## src/rtl/crossbar_one_in.sv

```systemverilog
// Single-input, N-output val/rdy crossbar: each accepted message is buffered in a
// 2-entry FIFO tagged with the select in force at acceptance, then offered to that port only.
module crossbar_one_in #(
  parameter int BIT_WIDTH         = 32,
  parameter int N_OUTPUTS         = 2,
  parameter int CONTROL_BIT_WIDTH = 32
) (
  input  logic                         clk,
  input  logic                         reset,
  input  logic [BIT_WIDTH-1:0]         recv_msg,
  input  logic                         recv_val,
  output logic                         recv_rdy,
  output logic [BIT_WIDTH-1:0]         send_msg [0:N_OUTPUTS-1],
  output logic [N_OUTPUTS-1:0]         send_val,
  input  logic [N_OUTPUTS-1:0]         send_rdy,
  input  logic [CONTROL_BIT_WIDTH-1:0] control,
  input  logic                         control_val,
  output logic                         control_rdy
);

  localparam int SEL_W = $clog2(N_OUTPUTS);

  logic [CONTROL_BIT_WIDTH-1:0] stored_control;
  logic [SEL_W-1:0]             sel;
  logic [BIT_WIDTH-1:0]         buf_msg [0:1];
  logic [SEL_W-1:0]             buf_tag [0:1];
  logic                         head_ptr;
  logic                         tail_ptr;
  logic [1:0]                   count;
  logic                         full;
  logic                         empty;
  logic                         enq;
  logic                         deq;
  logic                         head_hit;
  logic                         head_in_range;
  logic [SEL_W-1:0]             head_tag;

  assign sel         = stored_control[CONTROL_BIT_WIDTH-1 -: SEL_W];
  assign full        = (count == 2'd2);
  assign empty       = (count == 2'd0);
  assign recv_rdy    = reset && !full;
  assign control_rdy = 1'b1;
  assign enq         = recv_val && recv_rdy;
  assign head_tag    = buf_tag[head_ptr];

  generate
    if (CONTROL_BIT_WIDTH > SEL_W) begin : g_ctrl_low
      logic unused_ctrl_bits;
      assign unused_ctrl_bits = ^stored_control[CONTROL_BIT_WIDTH-SEL_W-1:0];
    end
  endgenerate

  // Head stage: broadcast data, single valid; a tag with no matching port is discarded
  always_comb begin
    head_in_range = 1'b0;
    head_hit      = 1'b0;
    send_val      = '0;
    for (int j = 0; j < N_OUTPUTS; j++) begin
      send_msg[j] = buf_msg[head_ptr];
      if (head_tag == SEL_W'(j)) begin
        head_in_range = 1'b1;
        head_hit      = send_rdy[j];
        send_val[j]   = !empty;
      end
    end
  end

  assign deq = !empty && (head_hit || !head_in_range);

  // Buffer stage: control register, FIFO storage and pointers
  always_ff @(posedge clk or negedge reset) begin
    if (!reset) begin
      stored_control <= '0;
      head_ptr       <= 1'b0;
      tail_ptr       <= 1'b0;
      count          <= 2'd0;
      for (int i = 0; i < 2; i++) begin
        buf_msg[i] <= '0;
        buf_tag[i] <= '0;
      end
    end else begin
      if (control_val) stored_control <= control;
      if (enq) begin
        buf_msg[tail_ptr] <= recv_msg;
        buf_tag[tail_ptr] <= sel;
        tail_ptr          <= ~tail_ptr;
      end
      if (deq) head_ptr <= ~head_ptr;
      case ({enq, deq})
        2'b10:   count <= count + 2'd1;
        2'b01:   count <= count - 2'd1;
        default: count <= count;
      endcase
    end
  end

endmodule

```

## config.mk

```make
export PLATFORM = ihp-sg13g2
export DESIGN_NAME = crossbar_one_in
export DESIGN_NICKNAME = d
export VERILOG_FILES = /design/src/rtl/crossbar_one_in.sv
export SDC_FILE = /design/constraint.sdc
export NUM_CORES = 1
export LEC_CHECK = 0
export ABC_AREA = 1
export BUFFER_PORTS_ARGS = -buffer_cell sg13g2_buf_2
export CAP_MARGIN = 20
export CORE_MARGIN = 22
export CORE_UTILIZATION = 43
export CTS_CLUSTER_SIZE = 8
export DETAILED_ROUTE_END_ITERATION = 10
export PLACE_DENSITY = 0.8
export SLEW_MARGIN = 20
export SYNTH_ARGS = -nofsm -noshare
export SYNTH_HDL_FRONTEND = slang
export SYNTH_SLANG_ARGS = --single-unit
```

## constraint.sdc

```tcl
create_clock -name clk -period 1.05 [get_ports clk]
set_input_delay 0.0525 -clock clk [delete_from_list [all_inputs] [get_ports clk]]
set_output_delay 0.0525 -clock clk [all_outputs]
set_load 0.05 [all_outputs]
```

## ihp-sg13g2_excerpts/config.mk

```make
# Excerpt of ihp-sg13g2/config.mk
# The design's config.mk overrides what is set with ?=.
export DONT_USE_CELLS += \
sg13g2_lgcp_1 \
sg13g2_sighold \
sg13g2_slgcp_1 \
sg13g2_dfrbp_2
export IO_PLACER_V ?= Metal2
export IO_PLACER_H ?= Metal3
export MIN_ROUTING_LAYER    ?= Metal2
export MAX_ROUTING_LAYER    ?= Metal5
```

## ihp-sg13g2_excerpts/tech.lef

```lef
# Excerpt of ihp-sg13g2/lef/sg13g2_tech.lef
LAYER Metal2
  TYPE ROUTING ;
  DIRECTION VERTICAL ;
  PITCH 0.48 ;
  WIDTH 0.20 ;
END Metal2
LAYER Metal3
  TYPE ROUTING ;
  DIRECTION HORIZONTAL ;
  PITCH 0.42 ;
  WIDTH 0.20 ;
END Metal3
LAYER Metal4
  TYPE ROUTING ;
  DIRECTION VERTICAL ;
  PITCH 0.48 ;
  WIDTH 0.20 ;
END Metal4
LAYER Metal5
  TYPE ROUTING ;
  DIRECTION HORIZONTAL ;
  PITCH 0.42 ;
  WIDTH 0.20 ;
END Metal5
# Excerpt of ihp-sg13g2/lef/sg13g2_stdcell.lef
SITE CoreSite
  CLASS CORE ;
  SIZE 0.48 BY 3.78 ;
END CoreSite
```

## ihp-sg13g2_excerpts/setRC.tcl

```tcl
# Excerpt of ihp-sg13g2/setRC.tcl
# kohm/um and pF/um, for estimates until the routed wires are extracted.
set_layer_rc -layer Metal2 -resistance 2.53519E-03 -capacitance 1.69121E-04
set_layer_rc -layer Metal3 -resistance 1.54329E-03 -capacitance 1.82832E-04
set_layer_rc -layer Metal4 -resistance 6.31424E-04 -capacitance 1.66454E-04
set_layer_rc -layer Metal5 -resistance 6.84051E-04 -capacitance 8.57431E-05
set_wire_rc -signal -resistance 2.07259E-03 -capacitance 1.73072E-04
set_wire_rc -clock -resistance 2.48603E-03 -capacitance 1.44812E-04
```

## ihp-sg13g2_excerpts/cells.lib

```liberty
/* Parts of the Liberty data used for synthesis and timing (excerpt, values as in the source). It
   holds, for a selection of cell families, the type with the most instances after synthesis (run
   1). It also covers part of the worst setup path after synthesis (run 1). Delay tables are given
   for some arcs of that path, cut to the rows and columns near its slews and loads. Of an arc's
   conditions, only those that set its delay on the path are kept. The other tables are samples, cut
   to their first index points. Other cells, attributes and tables are omitted. */
/* ihp-sg13g2/lib/sg13g2_stdcell_typ_1p20V_25C.lib */
library (sg13g2_stdcell_typ_1p20V_25C) {
  delay_model : table_lookup;
  capacitive_load_unit (1,pf);
  leakage_power_unit : "1pW";
  time_unit : "1ns";
  voltage_unit : "1V";
  nom_temperature : 25;
  nom_voltage : 1.2;
  operating_conditions (sg13g2_stdcell_typ_1p20V_25C) {
    process : 1;
    temperature : 25;
    voltage : 1.2;
  }
  lu_table_template (TIMING_DELAY_7x7ds1) {
    variable_1 : input_net_transition;
    variable_2 : total_output_net_capacitance;
  }
  power_lut_template (passive_POWER_7x1ds1) {
    variable_1 : input_transition_time;
  }
  cell (sg13g2_buf_1) {
    area : 7.2576;
    pin (X) {
      direction : "output";
      function : "A";
      timing () {
        related_pin : "A";
        timing_sense : positive_unate;
        timing_type : combinational;
        cell_rise (TIMING_DELAY_7x7ds1) {
          index_1 ("0.0186, 0.0966");
          index_2 ("0.039, 0.0648");
          values ( \
            "0.158891, 0.230819", \
            "0.192875, 0.26469" \
          );
        }
        cell_fall (TIMING_DELAY_7x7ds1) {
          index_1 ("0.174, 0.3294, 0.6408");
          index_2 ("0.0234, 0.039, 0.0648");
          values ( \
            "0.163464, 0.198522, 0.256115", \
            "0.194589, 0.229552, 0.287209", \
            "0.237272, 0.27227, 0.32979" \
          );
        }
      }
    }
    pin (A) {
      direction : "input";
      capacitance : 0.00226339;
      rise_capacitance : 0.00229273;
      fall_capacitance : 0.00223405;
    }
  }
  cell (sg13g2_buf_4) {
    area : 14.5152;
    pin (X) {
      direction : "output";
      function : "A";
      timing () {
        related_pin : "A";
        timing_sense : positive_unate;
        timing_type : combinational;
        cell_rise (TIMING_DELAY_7x7ds1) {
          index_1 ("0.0186, 0.0966");
          index_2 ("0.001, 0.0936, 0.156");
          values ( \
            "0.0708627, 0.146472, 0.190494", \
            "0.112562, 0.189354, 0.233147" \
          );
        }
      }
    }
    pin (A) {
      direction : "input";
      capacitance : 0.00370215;
      rise_capacitance : 0.0038592;
      fall_capacitance : 0.00354511;
    }
  }
  cell (sg13g2_dfrbpq_1) {
    area : 48.9888;
    cell_leakage_power : 510.516;
    pin (Q) {
      direction : "output";
      function : "IQ";
      timing () {
        related_pin : "CLK";
        timing_sense : non_unate;
        timing_type : rising_edge;
        cell_rise (TIMING_DELAY_7x7ds1) {
          index_1 ("0.0186, 0.0966");
          index_2 ("0.001, 0.0234");
          values ( \
            "0.156312, 0.221556", \
            "0.193883, 0.259702" \
          );
        }
      }
    }
    pin (CLK) {
      direction : "input";
      capacitance : 0.00276968;
      rise_capacitance : 0.00296935;
      fall_capacitance : 0.00253673;
      internal_power () {
        rise_power (passive_POWER_7x1ds1) {
          index_1 ("0.0186, 0.0966, 0.174");
          values ( \
            "0.0110468, 0.0106605, 0.0106869" \
          );
        }
      }
    }
    pin (D) {
      direction : "input";
      capacitance : 0.00141962;
      rise_capacitance : 0.00140953;
      fall_capacitance : 0.00142972;
    }
    pin (RESET_B) {
      direction : "input";
      capacitance : 0.00508666;
      rise_capacitance : 0.00509659;
      fall_capacitance : 0.00507838;
    }
    ff (IQ,IQN) {
      clear : "RESET_B'";
      clocked_on : "CLK";
      next_state : "D";
    }
  }
  cell (sg13g2_inv_1) {
    area : 5.4432;
    cell_leakage_power : 63.0032;
    pin (Y) {
      direction : "output";
      function : "!(A)";
    }
    pin (A) {
      direction : "input";
      capacitance : 0.00286745;
      rise_capacitance : 0.0029192;
      fall_capacitance : 0.00281571;
    }
  }
  cell (sg13g2_mux2_1) {
    area : 18.144;
    pin (X) {
      direction : "output";
      function : "(!S*A0)+(S*A1)";
      timing () {
        related_pin : "S";
        timing_sense : negative_unate;
        timing_type : combinational;
        when : "(A0 * !A1)";
        cell_fall (TIMING_DELAY_7x7ds1) {
          index_1 ("0.0966, 0.174, 0.3294, 0.6408");
          index_2 ("0.039, 0.0648");
          values ( \
            "0.274246, 0.332492", \
            "0.295551, 0.353757", \
            "0.326061, 0.384371", \
            "0.370815, 0.429111" \
          );
        }
      }
    }
    pin (A0) {
      direction : "input";
      capacitance : 0.00278055;
      rise_capacitance : 0.00282301;
      fall_capacitance : 0.00273808;
    }
    pin (A1) {
      direction : "input";
      capacitance : 0.00288461;
      rise_capacitance : 0.0029269;
      fall_capacitance : 0.00284232;
    }
    pin (S) {
      direction : "input";
      capacitance : 0.00505031;
      rise_capacitance : 0.00509659;
      fall_capacitance : 0.00500403;
    }
  }
  cell (sg13g2_nand2_1) {
    area : 7.2576;
    cell_leakage_power : 81.2456;
    pin (Y) {
      direction : "output";
      function : "!(A*B)";
    }
    pin (A) {
      direction : "input";
      capacitance : 0.00288593;
      rise_capacitance : 0.00292764;
      fall_capacitance : 0.00284422;
    }
    pin (B) {
      direction : "input";
      capacitance : 0.00297812;
      rise_capacitance : 0.00309603;
      fall_capacitance : 0.0028602;
    }
  }
  cell (sg13g2_o21ai_1) {
    area : 9.072;
    cell_leakage_power : 126.64;
    pin (Y) {
      direction : "output";
      function : "!((A1+A2)*B1)";
    }
    pin (A1) {
      direction : "input";
      capacitance : 0.00337155;
      rise_capacitance : 0.00346418;
      fall_capacitance : 0.00327892;
    }
    pin (A2) {
      direction : "input";
      capacitance : 0.0033406;
      rise_capacitance : 0.00352754;
      fall_capacitance : 0.00315366;
    }
    pin (B1) {
      direction : "input";
      capacitance : 0.00320963;
      rise_capacitance : 0.00329962;
      fall_capacitance : 0.00311964;
    }
  }
}
```

======== Word level (Yosys, flattened, before mapping) ========
Index checks and enable logic that the tools add are counted.
storage, ports and cells
  register bits ........................... 102
  output and inout bits ................... 68
  logic and storage cells ................. 44
cells by class
  add/sub/neg operators ................... 2
  $lt $le $gt $ge ......................... 3
  equal/unequal tests ..................... 3
  mux-type cells .......................... 16
  bitwise operators ....................... 4
  reduce and logical (&&, ||, !) cells .... 8
operator list
  kind                                                                   count
  32-bit 2-to-1 mux                                                      4
  64-bit bitwise mux                                                     1
  32-bit demux with 1-bit select                                         1
  1-bit 2-to-1 mux                                                       7
  2-bit equality test, second input constant                             2
  2-bit greater-or-equal comparator, second input constant               2
  1-bit logical AND                                                      4
  1-bit NOT with 2-bit output                                            2
  2-bit one-hot mux with 2 select lines                                  1
  2-bit by 1-bit adder with 2-bit output, second input constant          1
  2-bit bitwise mux                                                      1
  2-bit by 1-bit equality test with 1-bit output, second input constant  1
  1-bit zero test                                                        2
  2-bit zero test                                                        1
  2-bit by 1-bit < comparator with 1-bit output, second input constant   1
  1-bit NOT                                                              2
  2-bit nonzero test                                                     1
  2-bit by 1-bit subtractor with 2-bit output, second input constant     1
  1-bit demux with 1-bit select                                          1

======== Longest topological paths before layout ========
Gate-level depths: netlist (run 1).
  depth in word-level cells ............... 8
  mapped depth ............................ 10
  mapped depth without buffers ............ 9

======== Worst setup path before layout (run 1) ========
No wires, ideal clock.
  path kind ............................... reg-to-output
  start ................................... register head_ptr
  end ..................................... output port send_msg[32] (netlist bit)
  arrival time ............................ 1.015 ns
  data required time ...................... 0.998 ns
  path slack .............................. -0.018 ns
  stages on the path, launching flop included .. 5
  path buffers ............................ 3
  cells stage by stage .................... dfrbpq_1 buf_4 buf_1 mux2_1 buf_1
RTL lines
  what                    RTL line  RTL
  start, declared         27        logic head_ptr;
  start signal, assigned  88        if (deq) head_ptr <= ~head_ptr;
  end, declared           13        output logic [BIT_WIDTH-1:0] send_msg [0:N_OUTPUTS-1],

======== Worst setup path in the final report (run 1) ========
  start ................................... register head_ptr
  end ..................................... output port send_val[1]
on the way
  cells in the longest elaborated chain, start to end .. 5
RTL lines
  what                                                  RTL line  RTL
  1-bit NOT with 2-bit output (not written as such)     44        assign head_tag = buf_tag[head_ptr];
  1-bit 2-to-1 mux (not written as such) (3 in series)  44
  1-bit 2-to-1 mux                                      60        if (head_tag == SEL_W'(j)) begin
  end, declared                                         14        output logic [N_OUTPUTS-1:0] send_val,
No other way between the ends. The select of a mux whose other input is x is not followed.

======== Use of the excerpt's cells after synthesis (run 1) ========
cells by type
  library cell      count  total area (µm²)
  nand2_1           82     595.1
  dfrbpq_1          71     3478.2
  o21ai_1           67     607.8
  inv_1             39     212.3
  buf_1             38     275.8
  mux2_1            32     580.6
  buf_4             5      72.6
  other types (13)  27     362.9
  total             361    6185.3

======== Cell delays on the worst setup path before layout (run 1) ========
No wires, ideal clock.
start of the path
  path kind ............................... reg-to-output
  clock arrival at the launching flip-flop .. 0.0000 ns
arc by arc
  library cell  arc       edges         input slew (ns)  output load (pF)  cell delay (ns)
  dfrbpq_1      CLK to Q  rise to rise  0.0000           0.0039            0.1557
  buf_4         A to X    rise to rise  0.0281           0.0289            0.0988
  buf_1         A to X    rise to rise  0.0459           0.0510            0.2041
  mux2_1        S to X    rise to fall  0.2150           0.0522            0.3335
  buf_1         A to X    fall to fall  0.1744           0.0500            0.2232
end of the path
  arrival time ............................ 1.0152 ns
  data required time ...................... 0.9975 ns
  path slack .............................. -0.0177 ns

==> run metrics, run 1 <==
fin crit period about 1.1 ns; CTS tree built; width of the chip 164 µm; Setup WS post-layout -0.0527 ns; sequential share of the synthesized area between 50% and 60%; global-route wire length before repair roughly 21 mm; Top Ports 138; Post-DP HPWL ~9.4 mm; DR iter-0 viols between 150 and 200; antenna violations before repair 0; maxcap violations 0; Slew Limit Headroom 90.0%; cell mode on critical path nand2_2; Final Hold Fails 0; # DRC 0; RSZ-0062 raised after global routing yes; grt total ovfl 0; Hold/Removal Path Class in2reg; Post-Syn Instances 361; Syn-to-layout area delta 51.4%; # rows 31; Max VDD drop approximately 20 mV; top cell type's share of synthesized area 56.2%; synth warn 1; total clock sinks 71; crit path buf inv count 4; fin. max-slew vios 0; pre-CTS setup slack 0.00479 ns; Lkg Pwr 404 nW; Final Cycle Share 105%; number of synthesized register bits between 70 and 80; pins over their fanout limit 1; Port Buffers ~110; critical path class reg2out; Inserted Clock Buffers 17; die height ~160 µm; Setup-failing EPs final 68; CP Cell Sequence buf_1, buf_2, inv_4, nand2_2, nand2_2, nor2b_2, buf_8; Vias 2,935; synthesized area slightly above 0.006 mm²; Clock Pin Slew Worst Setup and Hold Paths 0.03 ns; Via density roughly 5.5; maximum buffer depth of the clock tree 2; Clock Tree Root buf_4; fraction of layout cells with a size suffix above 1 ~37%; area of the core 0.0140 mm²; slowest CP cell dfrbpq_2; worst skew pair latency roughly 0.33 ns; number of global-route vias before repair about 3,000; GRT Overall Usage approximately 7%; TNS Setup -2.36 ns; Setup Skew roughly 0.0025 ns; top cell type by total area after synthesis dfrbpq_1; Crit path max-delay family buffers and inverters; crit path DAT roughly 1.1 ns; Slew @ Worst Pin roughly 0.25 ns; failing checks max-fanout violations, negative setup slack; most frequent cells in the layout buf_8, nand2_1, dfrbpq_1; startpoint types flop; top cells by area, synth dfrbpq_1, o21ai_1, nand2_1; largest net degree at the start of global routing 17; Crit path largest cell delay 0.22 ns; fmax roughly 910 MHz; syn nets about 430; Crit path required time 1.00 ns; die area between 0.02 and 0.03 mm²; PD cells roughly 1900 mW/mm²; Post-Route WL 14.8 mm; H-Tree Level Count 4; # diodes 0; Post-layout nets between 500 and 600; status finished, violations left; routability cong. 0.559; Tapcell Cnt 0; Post-DRT Antenna Nets 0; Initial Util 44.2%; DR WL/cell 27.9 µm; fill count approximately 610; Critical Path Sink Type output pin; commonest non-fill, non-tap cell in the layout buf_8; Netlist cell types 20; DRT Pass-1 Iters 4; Mapped Avg Cell Area about 17 µm²; Critical Path Fanout Max 3
==> tightest hold or removal path, stage by stage <==
cell     delay (ns)
buf_2          0.06
nand3_1        0.06
nand2_2        0.07
xnor2_1        0.07
==> stage by stage <==
| stage | total power, W | hold slack, ns | std cells | cell area, µm² | util, % |
|---|---|---|---|---|---|
| floorplan | 0.0109 | 0.133 | 361 | 6240 | - |
| global placement | 0.0124 | 0.205 | 457 | 7100 | 50.7 |
| detailed placement | 0.0126 | 0.215 | 457 | 7100 | 50.7 |
| CTS | 0.0172 | 0.0306 | 527 | 9140 | 65.3 |
| global route | 0.0184 | 0.00447 | 530 | 9360 | 66.8 |
| finish | 0.0178 | 0.0136 | 530 | 9360 | 66.8 |
==> final timing paths <==
path	startpoint	end	slack, ns	cells after the start
hold / removal	send_rdy[1]	head_ptr	0.01	4
max in group asynchronous	reset	buf_msg[7]	0.41	4
setup / recovery	head_ptr	send_val[1]	-0.05	7
min in group asynchronous	reset	buf_msg[26]	0.08	2
setup reg to reg	head_ptr	count[0]	-0.02	11
hold reg to reg	buf_msg[43]	buf_msg[43]	0.29	2
==> flip-flops by register name (all words and copies together), names as in the netlist <==
register	count
buf_tag	2
stored_control	1
head_ptr	1
count	2
buf_msg	64
tail_ptr	1
==> repair_timing <==
action	CTS	global route
pin swaps	1	5
hold buffers	35	0
setup buffers	9	4
resized for setup	124	32
endpoints found under the setup margin	68	122
hold endpoints to repair	67	0
==> synthesized netlist by cell type (all sizes together) <==
library cell / number
nor2b: 2
tiehi: 1
inv: 41
nor2: 2
nor3: 1
xor2: 1
nand2b: 2
buf: 51
xnor2: 2
nand2: 83
dfrbpq: 71
o21ai: 67
mux2: 32
nand3: 5
==> where the power goes <==
| part | internal [W] | switching, W | total [W] |
|---|---|---|---|
| logic | 0.00493 | 0.00513 | 0.0101 |
| registers | 0.00535 | 0.000452 | 0.00580 |
| clock network | 0.00117 | 0.000758 | 0.00193 |
| total | 0.0115 | 0.00634 | 0.0178 |
==> cell type report <==
type / instances / area (µm²) / area share [%]
Clock inverter: 9 / 49.0 / 0.523
Clock buffer: 17 / 392 / 4.19
Sequential cell: 71 / 3480 / 37.2
Timing Repair Buffer: 194 / 3150 / 33.7
Multi-Input combinational cell: 197 / 2050 / 21.9
Tie cell: 1 / 7.26 / 0.0775
Inverter: 41 / 230 / 2.46
==> metal layers <==
layer   wire, µm  part of all wire [%]  track usage, %
Metal5        19                  0.13               0
Metal3      5550                    37            10.0
Metal4       378                   2.6               0
Metal2      8860                    60            19.8
==> kinds of logic (layout without fill, tap and decap cells) <==
kind of cell,count (synthesis),in the layout,share of synthesized area (%)
and+or+nand+nor,95,95,11.9
other,1,1,0.117
buffers and inverters,92,261,11.9
DFF,71,71,56.2
xor gates and xnor gates,3,3,0.704
AOI/OAI and AO/OA,67,67,9.83
muxes,32,32,9.39
Power figures use the tool's default switching activity.
==> inputs of run 2 (changes only) <==
Settings changed: CORE_MARGIN 22 to not set, PLACE_DENSITY 0.8 to not set, PLACE_DENSITY_LB_ADDON set to 0.08.
==> run 2 against run 1 <==
Against the previous run:
- the flow still finishes with violations (max-fanout violations, negative setup slack)
- combinational power barely moved
- die area fell by 11%
- critical path depth fell by 3
- critical path type unchanged
==> run metrics, run 2 (synthesis results as in run 1) <==
Clock Pin Slew Worst Setup and Hold Paths 0.03 ns (about the same); grt total ovfl 0 (unchanged); # DRC 0 (unchanged); Clock Tree Root buf_4; pins over their fanout limit 1 (unchanged); R2R Path End count[1]; fin. max-slew vios 0 (unchanged); GRT Overall Usage 7.10% (-0.056 points); DR WL/cell 23.2 µm (-17%); Crit path max-delay family buffers and inverters; Port Buffers 105 (unchanged); Worst Setup EP send_msg[23]; Setup Skew 0.00278 ns (+0.000274 ns); startpoint types flop; number of global-route vias before repair 2,981 (-3.2%); fraction of layout cells with a size suffix above 1 36.9% (-0.51 points); total clock sinks 71 (unchanged); Inserted Clock Buffers 17 (unchanged); global-route wire length before repair 19.1 mm (-9.2%); status finished, violations left; Final Hold Fails 0 (unchanged); cell count along the critical path 4 (-3); Hold/Removal Path Class in2async; area of the core 0.0140 mm² (unchanged); top sig layer Metal4; Biggest register buf_msg; failing checks max-fanout violations, negative setup slack; Syn-to-layout area delta 52.9%; Critical Path Fanout Max 6 (+3); Crit path largest cell delay 0.22 ns (about the same); Design Power 0.0176 W (-1.3%); Final Util 67.5% (+0.66 points); Setup-failing EPs final 64 (-5.9%); TNS Setup -2.65 ns (-0.285 ns); largest registers buf_msg x64, buf_tag x2, count x2; Post-DP HPWL 8.86 mm (-6.0%); DRT Pass-1 Iters 4 (unchanged); Top Ports 138 (unchanged); Post-DRT Antenna Nets 0 (unchanged); most frequent cells in the layout buf_8, nand2_1, dfrbpq_1; Max VDD drop 21.9 mV (+7.4%); Setup crit start head_ptr; Lkg Pwr 391 nW (-3.2%); Setup WS post-layout -0.0579 ns (-0.00522 ns); reg2reg start head_ptr; # diodes 0 (unchanged); critical path class reg2out; worst skew pair latency 0.33 ns (about the same); Tapcell Cnt 0 (unchanged); RSZ-0062 raised after global routing yes; reg-to-reg slack, setup 0.03 ns (+0.05 ns); max reg flops 64 (unchanged); H-Tree Level Count 4 (unchanged); slowest CP cell dfrbpq_2; Via density 5.28 (-4.7%); Slew @ Worst Pin 0.231 ns (-0.0194 ns); PD cells 1860 mW/mm² (-2.3%); Vias 2,849 (-2.9%); Critical Path Sink Type output pin; Metal3 WL post-DR 5.14 mm (-7.5%); final hold slack 0.0272 ns (+0.0137 ns); Post-layout nets 603 (+1.7%); DR iter-0 viols 71 (-62%); Slew Limit Headroom 90.8% (+0.77 points); routability cong. 0.555 (-0.70%); maximum buffer depth of the clock tree 2 (unchanged); maxcap violations 0 (unchanged); Post-DP Area 0.00711 mm² (+0.18%); Metal4 WL 144 µm (-62%); Crit path required time 1.00 ns (about the same); Initial Util 44.2% (unchanged); die area 0.0240 mm² (-11%); commonest non-fill, non-tap cell in the layout buf_8; CP Cell Sequence buf_8, buf_1, mux2_2, buf_4; antenna violations before repair 0 (unchanged); fin crit period 1.11 ns (+0.00522 ns); crit path buf inv count 3 (-1); crit path DAT 1.06 ns (about the same); width of the chip 155 µm (-5.5%); Final Cycle Share 106% (+0.50 points); DRT Metal2 WL 7.27 mm (-18%); fin area 0.00945 mm² (+0.99%); fmax 903 MHz (-0.47%); largest net degree at the start of global routing 17 (unchanged); # rows 31 (unchanged); CTS tree built; Post-Route WL 12.6 mm (-15%); die height 155 µm (-5.5%); worst r2r path cells 10 (-1)
==> run 2: cell type report <==
| class | count | area [µm²] |
|---|---|---|
| fillers | 650 | 4550 |
| flip-flops and latches | 71 | 3480 |
| repair buffers | 204 | 3240 |
| multi-input cells | 197 | 2050 |
| clock buffers | 17 | 392 |
| inverters | 41 | 238 |
| clock inverters | 9 | 49.0 |
| tie cells | 1 | 7.26 |
==> run 2: how the worst min path moves through the flow <==
stage	startpoint	endpoint	slack, ns	cells past startpoint
floorplan	control_val	stored_control[31]	0.13	1
global placement	control_val	stored_control[31]	0.21	2
CTS	reset	tail_ptr	0.02	4
finish	reset	buf_msg[26]	0.03	2
global route	reset	buf_msg[26]	0.01	2
detailed placement	control_val	stored_control[31]	0.23	2
==> run 2: worst reg2reg max path, stage by stage, from the launching register on <==
cell      delay, ns
dfrbpq_2       0.22
buf_2          0.10
buf_8          0.07
inv_8          0.02
nand2_2        0.03
nand2_2        0.06
nand3_1        0.08
nand3_1        0.16
nand2_1        0.07
nand2_1        0.05
nand2_1        0.04
==> run 2: report_power, final <==
part           switching (W)  internal [W]
registers           0.000397       0.00535
clock network       0.000745       0.00117
logic                0.00499       0.00491
==> run 2: timing repair <==
| action | CTS | global route |
|---|---|---|
| hold buffers | 35 | 0 |
| endpoints found under the hold margin | 66 | 0 |
| setup buffers | 5 | 14 |
| pin swaps | 0 | 10 |
| setup endpoints to repair | 66 | 112 |
| gates resized for setup | 114 | 50 |
==> run 2: layer usage <==
metal	up-vias	track usage, %
Metal2	1282	18.5
Metal4	0	0
Metal5	-	0
Metal3	36	10.8
Metal1	1531	-
==> run 2: metrics by stage <==
step / worst slack [ns] / instances
global route: -0.132 / 540
CTS: -0.0704 / 526
global placement: 0.0734 / 460
finish: -0.0579 / 540
detailed placement: 0.0311 / 460
floorplan: 0.0262 / 361
